`config.mk`:
```
export PLATFORM = ihp-sg13g2
export DESIGN_NAME = mem_issue_queue_flat
export DESIGN_NICKNAME = d
export VERILOG_FILES = /design/src/rtl/rv32i_types.sv /design/src/rtl/mem_issue_queue_if.sv /design/src/rtl/mem_iq_operand.sv /design/src/rtl/mem_issue_queue.sv /design/src/flat_wrapper.sv
export SDC_FILE = /design/constraint.sdc
export NUM_CORES = 2
export LEC_CHECK = 0
export BUFFER_PORTS_ARGS = -buffer_cell sg13g2_buf_1
export CAP_MARGIN = 20
export CORE_MARGIN = 20
export CORE_UTILIZATION = 60
export CTS_CLUSTER_SIZE = 6
export DETAILED_ROUTE_END_ITERATION = 6
export PLACE_DENSITY = 0.84
export SYNTH_ARGS = -nofsm -noshare
export SYNTH_HDL_FRONTEND = slang
export SYNTH_SLANG_ARGS = --single-unit
```
`constraint.sdc`:
```
create_clock -name clk -period 3.7 [get_ports clk]
set_input_delay 0.555 -clock clk [delete_from_list [all_inputs] [get_ports clk]]
set_output_delay 0.555 -clock clk [all_outputs]
set_load 0.03 [all_outputs]
```
`src/rtl/rv32i_types.sv`:
```
`default_nettype none
// ============================================================================
// rv32i_types : shared RV32I types; memory-issue-queue entry and funct3 codes
// Revision    : 1.0 - initial release
// ============================================================================
package rv32i_types;

  localparam int MEM_IQ_TAG_W = 5;

  localparam logic [2:0] MEM_B  = 3'b000;
  localparam logic [2:0] MEM_H  = 3'b001;
  localparam logic [2:0] MEM_W  = 3'b010;
  localparam logic [2:0] MEM_BU = 3'b100;
  localparam logic [2:0] MEM_HU = 3'b101;

  typedef struct packed {
    logic                    valid;
    logic                    is_store;
    logic [31:0]             pc;
    logic [31:0]             inst;
    logic [2:0]              funct3;
    logic [31:0]             imm;
    logic [MEM_IQ_TAG_W-1:0] rob_idx;
    logic [4:0]              rd_addr;
    logic                    rs1_rdy;
    logic [MEM_IQ_TAG_W-1:0] rs1_tag;
    logic [31:0]             rs1_data;
    logic                    rs2_rdy;
    logic [MEM_IQ_TAG_W-1:0] rs2_tag;
    logic [31:0]             rs2_data;
  } mem_iq_entry_t;

  // Natural-alignment violation for the access size encoded in funct3
  function automatic logic mem_misaligned(input logic [2:0] funct3, input logic [1:0] addr_lo);
    logic r;
    r = 1'b0;
    case (funct3)
      MEM_B, MEM_BU: r = 1'b0;
      MEM_H, MEM_HU: r = addr_lo[0];
      MEM_W:         r = (addr_lo != 2'b00);
      default:       r = 1'b0;
    endcase
    return r;
  endfunction

endpackage
`default_nettype wire

```
`src/rtl/mem_issue_queue_if.sv`:
```
`default_nettype none
// ============================================================================
// mem_issue_queue_if : dispatch, CDB, flush and mem_unit issue signals
// Optional macro     : MEM_ISSUE_QUEUE_MISALIGN_CHECK_EN adds iss_misaligned
// Revision           : 1.0 - initial release
// ============================================================================
interface mem_issue_queue_if #(
  parameter int ROB_IDX_W = 5
);
  logic                 enq_valid;
  logic                 enq_ready;
  logic                 enq_is_store;
  logic [31:0]          enq_pc;
  logic [31:0]          enq_inst;
  logic [2:0]           enq_funct3;
  logic [31:0]          enq_imm;
  logic [ROB_IDX_W-1:0] enq_rob_idx;
  logic [4:0]           enq_rd_addr;
  logic                 enq_rs1_rdy;
  logic                 enq_rs2_rdy;
  logic [ROB_IDX_W-1:0] enq_rs1_tag;
  logic [ROB_IDX_W-1:0] enq_rs2_tag;
  logic [31:0]          enq_rs1_data;
  logic [31:0]          enq_rs2_data;

  logic                 cdb_valid;
  logic [ROB_IDX_W-1:0] cdb_rob_idx;
  logic [31:0]          cdb_data;
  logic                 flush;

  logic                 iss_valid;
  logic                 iss_ready;
  logic                 iss_is_store;
  logic [31:0]          iss_pc;
  logic [31:0]          iss_inst;
  logic [2:0]           iss_funct3;
  logic [ROB_IDX_W-1:0] iss_rob_idx;
  logic [4:0]           iss_rd_addr;
  logic [31:0]          iss_addr;
  logic [31:0]          iss_store_data;
`ifdef MEM_ISSUE_QUEUE_MISALIGN_CHECK_EN
  logic                 iss_misaligned;
`endif

  modport master (
`ifdef MEM_ISSUE_QUEUE_MISALIGN_CHECK_EN
    input  iss_misaligned,
`endif
    output enq_valid, enq_is_store, enq_pc, enq_inst, enq_funct3, enq_imm,
           enq_rob_idx, enq_rd_addr, enq_rs1_rdy, enq_rs2_rdy, enq_rs1_tag,
           enq_rs2_tag, enq_rs1_data, enq_rs2_data,
           cdb_valid, cdb_rob_idx, cdb_data, flush, iss_ready,
    input  enq_ready, iss_valid, iss_is_store, iss_pc, iss_inst, iss_funct3,
           iss_rob_idx, iss_rd_addr, iss_addr, iss_store_data
  );

  modport slave (
`ifdef MEM_ISSUE_QUEUE_MISALIGN_CHECK_EN
    output iss_misaligned,
`endif
    input  enq_valid, enq_is_store, enq_pc, enq_inst, enq_funct3, enq_imm,
           enq_rob_idx, enq_rd_addr, enq_rs1_rdy, enq_rs2_rdy, enq_rs1_tag,
           enq_rs2_tag, enq_rs1_data, enq_rs2_data,
           cdb_valid, cdb_rob_idx, cdb_data, flush, iss_ready,
    output enq_ready, iss_valid, iss_is_store, iss_pc, iss_inst, iss_funct3,
           iss_rob_idx, iss_rd_addr, iss_addr, iss_store_data
  );

endinterface
`default_nettype wire

```
`src/rtl/mem_iq_operand.sv`:
```
`default_nettype none
// ============================================================================
// mem_iq_operand : per-source tag compare and CDB capture for one queue slot
// Revision       : 1.0 - initial release
// ============================================================================
module mem_iq_operand
  import rv32i_types::*;
(
  input  logic                    valid,
  input  logic                    cur_rdy,
  input  logic [MEM_IQ_TAG_W-1:0] cur_tag,
  input  logic [31:0]             cur_data,
  input  logic                    wr_en,
  input  logic                    wr_rdy,
  input  logic [MEM_IQ_TAG_W-1:0] wr_tag,
  input  logic [31:0]             wr_data,
  input  logic                    cdb_valid,
  input  logic [MEM_IQ_TAG_W-1:0] cdb_tag,
  input  logic [31:0]             cdb_data,
  output logic                    nxt_rdy,
  output logic [MEM_IQ_TAG_W-1:0] nxt_tag,
  output logic [31:0]             nxt_data
);

  logic                    w_live;
  logic                    w_src_rdy;
  logic [MEM_IQ_TAG_W-1:0] w_src_tag;
  logic [31:0]             w_src_data;
  logic                    w_hit;

  // A slot being written this cycle compares the incoming tag, so a broadcast
  // coinciding with dispatch is not lost.
  always_comb begin
    w_live     = wr_en | valid;
    w_src_rdy  = wr_en ? wr_rdy  : cur_rdy;
    w_src_tag  = wr_en ? wr_tag  : cur_tag;
    w_src_data = wr_en ? wr_data : cur_data;
    w_hit      = w_live && !w_src_rdy && cdb_valid && (w_src_tag == cdb_tag);
    nxt_rdy    = w_src_rdy | w_hit;
    nxt_tag    = w_src_tag;
    nxt_data   = w_hit ? cdb_data : w_src_data;
  end

endmodule
`default_nettype wire

```
`src/rtl/mem_issue_queue.sv`:
```
`default_nettype none
// ============================================================================
// mem_issue_queue : in-order load/store issue queue with CDB operand capture
// Optional macro  : MEM_ISSUE_QUEUE_MISALIGN_CHECK_EN (iss_misaligned output)
// Revision        : 1.0 - initial release
// ============================================================================
module mem_issue_queue
  import rv32i_types::*;
#(
  parameter int DEPTH     = 8,
  parameter int ROB_IDX_W = 5
) (
  input  logic                   clk,
  input  logic                   rst,
  mem_issue_queue_if.slave       bus,
  output logic [$clog2(DEPTH):0] count
);

  localparam int IDX_W = $clog2(DEPTH);
  localparam int PTR_W = IDX_W + 1;

  mem_iq_entry_t           r_ent [DEPTH];
  logic [PTR_W-1:0]        r_head;
  logic [PTR_W-1:0]        r_tail;

  logic [IDX_W-1:0]        w_head_idx;
  logic [IDX_W-1:0]        w_tail_idx;
  logic                    w_full;
  logic                    w_enq;
  logic                    w_deq;
  logic                    w_iss_valid;
  logic [31:0]             w_addr;
  mem_iq_entry_t           w_head;
  logic [DEPTH-1:0]        w_wr;
  logic [DEPTH-1:0]        w_rs1_rdy;
  logic [DEPTH-1:0]        w_rs2_rdy;
  logic [MEM_IQ_TAG_W-1:0] w_rs1_tag  [DEPTH];
  logic [MEM_IQ_TAG_W-1:0] w_rs2_tag  [DEPTH];
  logic [31:0]             w_rs1_data [DEPTH];
  logic [31:0]             w_rs2_data [DEPTH];

  assign w_head_idx  = r_head[IDX_W-1:0];
  assign w_tail_idx  = r_tail[IDX_W-1:0];
  assign w_full      = (w_head_idx == w_tail_idx) && (r_head[IDX_W] != r_tail[IDX_W]);
  assign w_head      = r_ent[w_head_idx];
  assign w_iss_valid = w_head.valid && w_head.rs1_rdy && (!w_head.is_store || w_head.rs2_rdy);
  assign w_addr      = w_head.rs1_data + w_head.imm;
  // Acceptance depends only on occupancy; a same-cycle dequeue does not free a slot early
  assign w_enq       = bus.enq_valid && !w_full;
  assign w_deq       = w_iss_valid && bus.iss_ready;

  assign count              = r_tail - r_head;
  assign bus.enq_ready      = !w_full;
  assign bus.iss_valid      = w_iss_valid;
  assign bus.iss_is_store   = w_head.is_store;
  assign bus.iss_pc         = w_head.pc;
  assign bus.iss_inst       = w_head.inst;
  assign bus.iss_funct3     = w_head.funct3;
  assign bus.iss_rob_idx    = ROB_IDX_W'(w_head.rob_idx);
  assign bus.iss_rd_addr    = w_head.rd_addr;
  assign bus.iss_addr       = w_addr;
  assign bus.iss_store_data = w_head.rs2_data;

`ifdef MEM_ISSUE_QUEUE_MISALIGN_CHECK_EN
  assign bus.iss_misaligned = w_iss_valid && mem_misaligned(w_head.funct3, w_addr[1:0]);
`endif

  for (genvar i = 0; i < DEPTH; i++) begin : g_entry
    assign w_wr[i] = w_enq && (w_tail_idx == IDX_W'(i));

    mem_iq_operand u_rs1 (
      .valid     (r_ent[i].valid),
      .cur_rdy   (r_ent[i].rs1_rdy),
      .cur_tag   (r_ent[i].rs1_tag),
      .cur_data  (r_ent[i].rs1_data),
      .wr_en     (w_wr[i]),
      .wr_rdy    (bus.enq_rs1_rdy),
      .wr_tag    (MEM_IQ_TAG_W'(bus.enq_rs1_tag)),
      .wr_data   (bus.enq_rs1_data),
      .cdb_valid (bus.cdb_valid),
      .cdb_tag   (MEM_IQ_TAG_W'(bus.cdb_rob_idx)),
      .cdb_data  (bus.cdb_data),
      .nxt_rdy   (w_rs1_rdy[i]),
      .nxt_tag   (w_rs1_tag[i]),
      .nxt_data  (w_rs1_data[i])
    );

    mem_iq_operand u_rs2 (
      .valid     (r_ent[i].valid),
      .cur_rdy   (r_ent[i].rs2_rdy),
      .cur_tag   (r_ent[i].rs2_tag),
      .cur_data  (r_ent[i].rs2_data),
      .wr_en     (w_wr[i]),
      .wr_rdy    (bus.enq_rs2_rdy),
      .wr_tag    (MEM_IQ_TAG_W'(bus.enq_rs2_tag)),
      .wr_data   (bus.enq_rs2_data),
      .cdb_valid (bus.cdb_valid),
      .cdb_tag   (MEM_IQ_TAG_W'(bus.cdb_rob_idx)),
      .cdb_data  (bus.cdb_data),
      .nxt_rdy   (w_rs2_rdy[i]),
      .nxt_tag   (w_rs2_tag[i]),
      .nxt_data  (w_rs2_data[i])
    );
  end

  always_ff @(posedge clk) begin
    if (!rst) begin
      r_head <= '0;
      r_tail <= '0;
      for (int i = 0; i < DEPTH; i++) r_ent[i] <= '0;
    end else if (bus.flush) begin
      r_head <= '0;
      r_tail <= '0;
      for (int i = 0; i < DEPTH; i++) r_ent[i].valid <= 1'b0;
    end else begin
      if (w_enq) r_tail <= r_tail + PTR_W'(1);
      if (w_deq) r_head <= r_head + PTR_W'(1);
      for (int i = 0; i < DEPTH; i++) begin
        r_ent[i].rs1_rdy  <= w_rs1_rdy[i];
        r_ent[i].rs1_tag  <= w_rs1_tag[i];
        r_ent[i].rs1_data <= w_rs1_data[i];
        r_ent[i].rs2_rdy  <= w_rs2_rdy[i];
        r_ent[i].rs2_tag  <= w_rs2_tag[i];
        r_ent[i].rs2_data <= w_rs2_data[i];
        if (w_wr[i]) begin
          r_ent[i].valid    <= 1'b1;
          r_ent[i].is_store <= bus.enq_is_store;
          r_ent[i].pc       <= bus.enq_pc;
          r_ent[i].inst     <= bus.enq_inst;
          r_ent[i].funct3   <= bus.enq_funct3;
          r_ent[i].imm      <= bus.enq_imm;
          r_ent[i].rob_idx  <= MEM_IQ_TAG_W'(bus.enq_rob_idx);
          r_ent[i].rd_addr  <= bus.enq_rd_addr;
        end else if (w_deq && (w_head_idx == IDX_W'(i))) begin
          r_ent[i].valid <= 1'b0;
        end
      end
    end
  end

endmodule
`default_nettype wire

```
`src/flat_wrapper.sv`:
```
// flat-port wrapper written by rule: the top's interface ports become plain ports
module mem_issue_queue_flat import rv32i_types::*;
#(
  parameter int DEPTH     = 8,
  parameter int ROB_IDX_W = 5
)
  (clk, rst, count, bus_enq_valid, bus_enq_is_store, bus_enq_pc, bus_enq_inst, bus_enq_funct3, bus_enq_imm, bus_enq_rob_idx, bus_enq_rd_addr, bus_enq_rs1_rdy, bus_enq_rs2_rdy, bus_enq_rs1_tag, bus_enq_rs2_tag, bus_enq_rs1_data, bus_enq_rs2_data, bus_cdb_valid, bus_cdb_rob_idx, bus_cdb_data, bus_flush, bus_iss_ready, bus_enq_ready, bus_iss_valid, bus_iss_is_store, bus_iss_pc, bus_iss_inst, bus_iss_funct3, bus_iss_rob_idx, bus_iss_rd_addr, bus_iss_addr, bus_iss_store_data);
  mem_issue_queue_if #(.ROB_IDX_W(ROB_IDX_W)) bus_i ();
  input  logic clk;
  input  logic rst;
  output logic [$clog2(DEPTH):0] count;
  input wire logic [$bits(bus_i.enq_valid)-1:0] bus_enq_valid;
  input wire logic [$bits(bus_i.enq_is_store)-1:0] bus_enq_is_store;
  input wire logic [$bits(bus_i.enq_pc)-1:0] bus_enq_pc;
  input wire logic [$bits(bus_i.enq_inst)-1:0] bus_enq_inst;
  input wire logic [$bits(bus_i.enq_funct3)-1:0] bus_enq_funct3;
  input wire logic [$bits(bus_i.enq_imm)-1:0] bus_enq_imm;
  input wire logic [$bits(bus_i.enq_rob_idx)-1:0] bus_enq_rob_idx;
  input wire logic [$bits(bus_i.enq_rd_addr)-1:0] bus_enq_rd_addr;
  input wire logic [$bits(bus_i.enq_rs1_rdy)-1:0] bus_enq_rs1_rdy;
  input wire logic [$bits(bus_i.enq_rs2_rdy)-1:0] bus_enq_rs2_rdy;
  input wire logic [$bits(bus_i.enq_rs1_tag)-1:0] bus_enq_rs1_tag;
  input wire logic [$bits(bus_i.enq_rs2_tag)-1:0] bus_enq_rs2_tag;
  input wire logic [$bits(bus_i.enq_rs1_data)-1:0] bus_enq_rs1_data;
  input wire logic [$bits(bus_i.enq_rs2_data)-1:0] bus_enq_rs2_data;
  input wire logic [$bits(bus_i.cdb_valid)-1:0] bus_cdb_valid;
  input wire logic [$bits(bus_i.cdb_rob_idx)-1:0] bus_cdb_rob_idx;
  input wire logic [$bits(bus_i.cdb_data)-1:0] bus_cdb_data;
  input wire logic [$bits(bus_i.flush)-1:0] bus_flush;
  input wire logic [$bits(bus_i.iss_ready)-1:0] bus_iss_ready;
  output wire logic [$bits(bus_i.enq_ready)-1:0] bus_enq_ready;
  output wire logic [$bits(bus_i.iss_valid)-1:0] bus_iss_valid;
  output wire logic [$bits(bus_i.iss_is_store)-1:0] bus_iss_is_store;
  output wire logic [$bits(bus_i.iss_pc)-1:0] bus_iss_pc;
  output wire logic [$bits(bus_i.iss_inst)-1:0] bus_iss_inst;
  output wire logic [$bits(bus_i.iss_funct3)-1:0] bus_iss_funct3;
  output wire logic [$bits(bus_i.iss_rob_idx)-1:0] bus_iss_rob_idx;
  output wire logic [$bits(bus_i.iss_rd_addr)-1:0] bus_iss_rd_addr;
  output wire logic [$bits(bus_i.iss_addr)-1:0] bus_iss_addr;
  output wire logic [$bits(bus_i.iss_store_data)-1:0] bus_iss_store_data;
  assign bus_i.enq_valid = bus_enq_valid;
  assign bus_i.enq_is_store = bus_enq_is_store;
  assign bus_i.enq_pc = bus_enq_pc;
  assign bus_i.enq_inst = bus_enq_inst;
  assign bus_i.enq_funct3 = bus_enq_funct3;
  assign bus_i.enq_imm = bus_enq_imm;
  assign bus_i.enq_rob_idx = bus_enq_rob_idx;
  assign bus_i.enq_rd_addr = bus_enq_rd_addr;
  assign bus_i.enq_rs1_rdy = bus_enq_rs1_rdy;
  assign bus_i.enq_rs2_rdy = bus_enq_rs2_rdy;
  assign bus_i.enq_rs1_tag = bus_enq_rs1_tag;
  assign bus_i.enq_rs2_tag = bus_enq_rs2_tag;
  assign bus_i.enq_rs1_data = bus_enq_rs1_data;
  assign bus_i.enq_rs2_data = bus_enq_rs2_data;
  assign bus_i.cdb_valid = bus_cdb_valid;
  assign bus_i.cdb_rob_idx = bus_cdb_rob_idx;
  assign bus_i.cdb_data = bus_cdb_data;
  assign bus_i.flush = bus_flush;
  assign bus_i.iss_ready = bus_iss_ready;
  assign bus_enq_ready = bus_i.enq_ready;
  assign bus_iss_valid = bus_i.iss_valid;
  assign bus_iss_is_store = bus_i.iss_is_store;
  assign bus_iss_pc = bus_i.iss_pc;
  assign bus_iss_inst = bus_i.iss_inst;
  assign bus_iss_funct3 = bus_i.iss_funct3;
  assign bus_iss_rob_idx = bus_i.iss_rob_idx;
  assign bus_iss_rd_addr = bus_i.iss_rd_addr;
  assign bus_iss_addr = bus_i.iss_addr;
  assign bus_iss_store_data = bus_i.iss_store_data;
  mem_issue_queue #(.DEPTH(DEPTH), .ROB_IDX_W(ROB_IDX_W)) u_core (.clk(clk), .rst(rst), .bus(bus_i), .count(count));
endmodule
```
### Word level (Yosys, flattened, before mapping)

Memories as Yosys holds them, arrays and structs flattened. A register that Yosys moved wholly into a read port is not among the register bits.
Index checks and enable logic that the tools add are counted.

* memories kept: 1
* input bits: 229
* bits in registers: 8
* output and inout bits: 148
* logic and storage cells: 556
* memory bits (writable): 1496

Memory list
* u_core.r_ent: words 8, bits a word 187, read ports 9, clocked after Yosys merged registers in 1, write ports 8, line mem_issue_queue.sv:22 `mem_iq_entry_t r_ent [DEPTH];`

* bitwise operators: 153
* equal/unequal tests: 32
* add/subtract/negate cells: 4
* muxes and demuxes: 273
* reduce and logical (&&, ||, !) cells: 91

Operators by type and width (count)
* $mux 32: 72
* $mux 5: 48
* $or 1x1->1: 152
* $mux 1: 143
* $eq 5x5->1: 16
* $logic_and 1x1->1: 69
* $add 32x32->32: 1
* $mux 3: 10
* $eq 3x3->1 const B: 8
* $logic_not 1->1: 18
* $eq 3x2->1 const B: 4
* $add 4x1->4 const B: 2
* $eq 3x1->1 const B: 2
* $logic_not 3->1: 2
* $sub 4x4->4: 1
* $eq 3x3->1: 1
* $reduce_or 2->1: 1
* $logic_or 1x1->1: 1
* $ne 1x1->1: 1
* $not 1->1: 1

### Logic depth before layout (Yosys ltp)

* depth after elaboration: 12
* depth in mapped cells: 20

### Modules after synthesis

A second synthesis with hierarchy kept.

* cell total of the unflattened synthesis: 8229
* area, all modules: 162314.1 um2

By module, submodules not included
* mem_issue_queue: times used 1, cells an instance 6789, area each 137522.2 um2
* mem_iq_operand: times used 16, cells an instance 90, area each 1549.5 um2

### Worst setup path after synthesis

OpenSTA, ideal clock, no wires.

* kind: register to output
* start: reg (tool-made name)
* end: out bus_iss_addr[24]
* slack: 830 ps
* arrival time: 2315 ps
* data required time: 3145 ps
* cell stages (with the launch flop): 19
* buffers on the path: 6
* path through: dfrbpq_1 -> buf_16 -> buf_16 -> buf_16 -> buf_8 -> mux4_1 -> a221oi_1 -> nor2b_1 -> o21ai_1 -> a21o_1 -> buf_4 -> and3_1 -> or4_1 -> buf_4 -> o21ai_1 -> nand3_1 -> a221oi_1 -> nor2_1 -> xnor2_1

RTL lines
* end: declaration: line flat_wrapper.sv:39 `output wire logic [$bits(bus_i.iss_addr)-1:0] bus_iss_addr;`

==> results.yml <==
critical_path:
  required_ps: 3140
  critical_path_class: "reg2out"
  startpoint_type: "flip-flop"
  crit_fanout: 8
  crit_path_end_kind: "primary output"
  worstPathArrival_ps: 3170
sta:
  slew-limit-headroom_pct: 72.3
  drv_slew: 0
  hold_viol_final: 0
  clock.fmax_mhz: 268
  whs_ps: 286
  finalSetupViolations: 3
  finalWorstSetupSlack_ps: -29.7
  period_share_pct: 101
  min_period_ps: 3730
  drv_fanout: 1
  rsz0062_at_grt: "yes"
  setup_tns_ps: -55.5
  tightest_slew_ps: 694
  skew_ps: 21.3
die:
  die_w_um: 542
  tap_cells: 0
  io_pins: 377
  fp.dieH_um: 542
  row_count: 131
  core_um2: 248000
  start_util_pct: 60.8
  die_area_um2: 293000
cells_and_area:
  seq_area_um2: 73800
  layout-drive-gt1-share_pct: 5.36
  num-fill-cells: 9864
  nets: 11028
  multiInputGateArea_um2: 64600
  area_growth_pct: 19.1
  fin_cells: 10807
cts:
  cts_root_buf: "buf_16"
  cts_buffers: 333
  postCtsHoldBufs: 0
  cts_max_level: 6
  clkSlewWorstSetupHoldPaths_ps: 20
  cts_num_sinks: 1507
  cts_tree: "built"
  clk-insertion-delay-late_ps: 440
  cts_buffer_depth: 4
synth:
  synth_area_um2: 151000
  ys.flop_type: "dfrbpq_1"
  yosysUniqueCellTypes: 37
  synthXorXnorAreaFrac_pct: 1.75
  yosys.area_share.simple_pct: 12.8
  synth_seq_cells: 1507
  yosysTopAreaCell: "dfrbpq_1"
  synth_top_area_share_pct: 48.9
  synth_cells: 8458
  syn_avg_cell_area_um2: 17.8
  synth.area.mux_share_pct: 18.0
  synth.area.top_cells: "dfrbpq_1 (49%), mux4_1 (9.0%), mux2_1 (8.9%), o21ai_1 (8.5%), nand2_1 (7.8%)"
  synth_comb_area_leader: "multiplexers"
  synth_warnings: 1
  yosysSeqAreaShare_pct: 48.9
  synth_compound_area_share_pct: 10.2
power_and_ir_drop:
  powerDensity_nw_per_um2: 240
  totalPowerFinal_uw: 43100
  peakVddDrop_v: 0.0104
  p_leak_uw: 5.65
worst_hold_path:
  hp-class: "reg2reg"
run_status:
  outcome: "complete, but fails checks"
  violations: "fanout limit, setup timing"
global_routing:
  grt_pass1_vias: 68128
  antenna_found_initial: 14
  grt_usage_pct: 15.1
  overflow: 0
  grt_first_pass_wirelength_um: 530000
  grt_max_degree: 17
job:
  maxCapViolCount: 0
route:
  ant_nets: 0
  routed-wl-metal3_um: 155000
  dr_wl_metal4_um: 25700
  dr.pass1.iters: 7
  metal2_length_um: 179000
  dr_total_vias: 69954
  drc: 0
  drt_iter0_markers: 5255
  drt-total-wl_um: 360000
  routedWlPerCell_um: 33.3
  viasPerCell: 6.47
placement:
  dpl.cell_count: 10384
  dp_slack_ps: 60.8
  portBuffers: 376
  hpwlAfterDp_um: 265000
  globalplace.congestion: 0.545
[report_power, final]
part	switching [uW]	internal, uW
Sequential	58.8	22300
Combinational	1160	538
Clock	5820	13200
[cell families after synthesis]
logic type | Yosys count
AND/OR/NAND/NOR | 2443
AO/OA/AOI/OAI | 1663
XOR/XNOR | 182
buffers and inverters | 1562
other | 1
multiplexers | 1100
flip-flops | 1507
[per-stage QoR]
step | area, um^2 | utilization [%]
2_1_floorplan | 162000 | -
3_3_place_gp | 163000 | 65.8
3_5_place_dp | 163000 | 65.8
4_1_cts | 179000 | 72.1
5_1_grt | 180000 | 72.4
6_report | 180000 | 72.5
[worst paths after layout]
| kind | start | endpoint | slack [ps] | depth (start not counted) |
|---|---|---|---|---|
| setup reg to reg | u_core.r_tail[0] | u_core.r_ent[3][43] | 320 | 15 |
| setup / recovery | flip-flop | bus_iss_addr[19] | -30 | 18 |
| hold reg to reg | u_core.r_ent[5][28] | u_core.r_ent[5][28] | 290 | 2 |
| hold / removal | u_core.r_ent[5][28] | u_core.r_ent[5][28] | 290 | 2 |
[flip-flops by register name, indices dropped and copies added (netlist names), named ones only]
| register | cells |
|---|---|
| u_core.r_ent | 1496 |
| u_core.r_head | 4 |
| u_core.r_tail | 4 |
[cell usage after synthesis (73+ instances only)]
library cell / instances
nand3_1: 359
xor2_1: 87
a21oi_1: 149
a22oi_1: 73
buf_1: 714
buf_4: 85
inv_1: 548
and2_1: 195
o21ai_1: 1414
nor2_1: 89
mux4_1: 358
nand2_1: 1626
dfrbpq_1: 1507
mux2_1: 742
xnor2_1: 95
buf_2: 139
[layer usage]
metal	track usage [%]	vias to the layer above	part of all wire (%)
Metal3	23.5	3728	43
Metal4	0.990	60	7.1
Metal1	-	33299	-
Metal5	0.0399	-	0.15
Metal2	37.3	32867	50
[final cells by class]
cell class                      instances  area share (%)
Tie cell                             1507            6.08
Sequential cell                      1507            41.1
Multi-Input combinational cell       5388            35.9
Clock buffer                          337            8.50
Timing Repair Buffer                 1512            6.75
Inverter                              550            1.67
Clock inverter                          2         0.00908
Antenna cell                            4          0.0121
[critical path: stages (launching register included)]
cell      delay (ps)
dfrbpq_2         220
buf_8            120
buf_8            110
buf_8            110
mux4_1           290
buf_1            100
xor2_1           110
nand2_1          100
o21ai_1          110
nand4_1          150
buf_2            120
nand3b_1         160
a21oi_1          130
a21o_1           120
a21o_2           150
o21ai_1          110
o21ai_1          170
xor2_1           180
buf_4            150
[cells in the final DEF, fill, tap and decap left out, drive strengths merged, types with 90 or more instances in the layout]
| cell type | instances |
|---|---|
| buf | 1849 |
| nand2 | 1631 |
| tiehi | 1507 |
| dfrbpq | 1507 |
| o21ai | 1414 |
| mux2 | 742 |
| inv | 552 |
| nand3 | 359 |
| mux4 | 358 |
| and2 | 195 |
| a21oi | 154 |
| xnor2 | 95 |
| nor2 | 90 |
[timing repair]
action | in CTS | in global routing
pin swaps | 25 | 41
setup endpoints to repair | 31 | 31
gates resized for setup | 60 | 56
setup buffers | 28 | 52
Note: power is estimated with default switching activity, not from simulation.
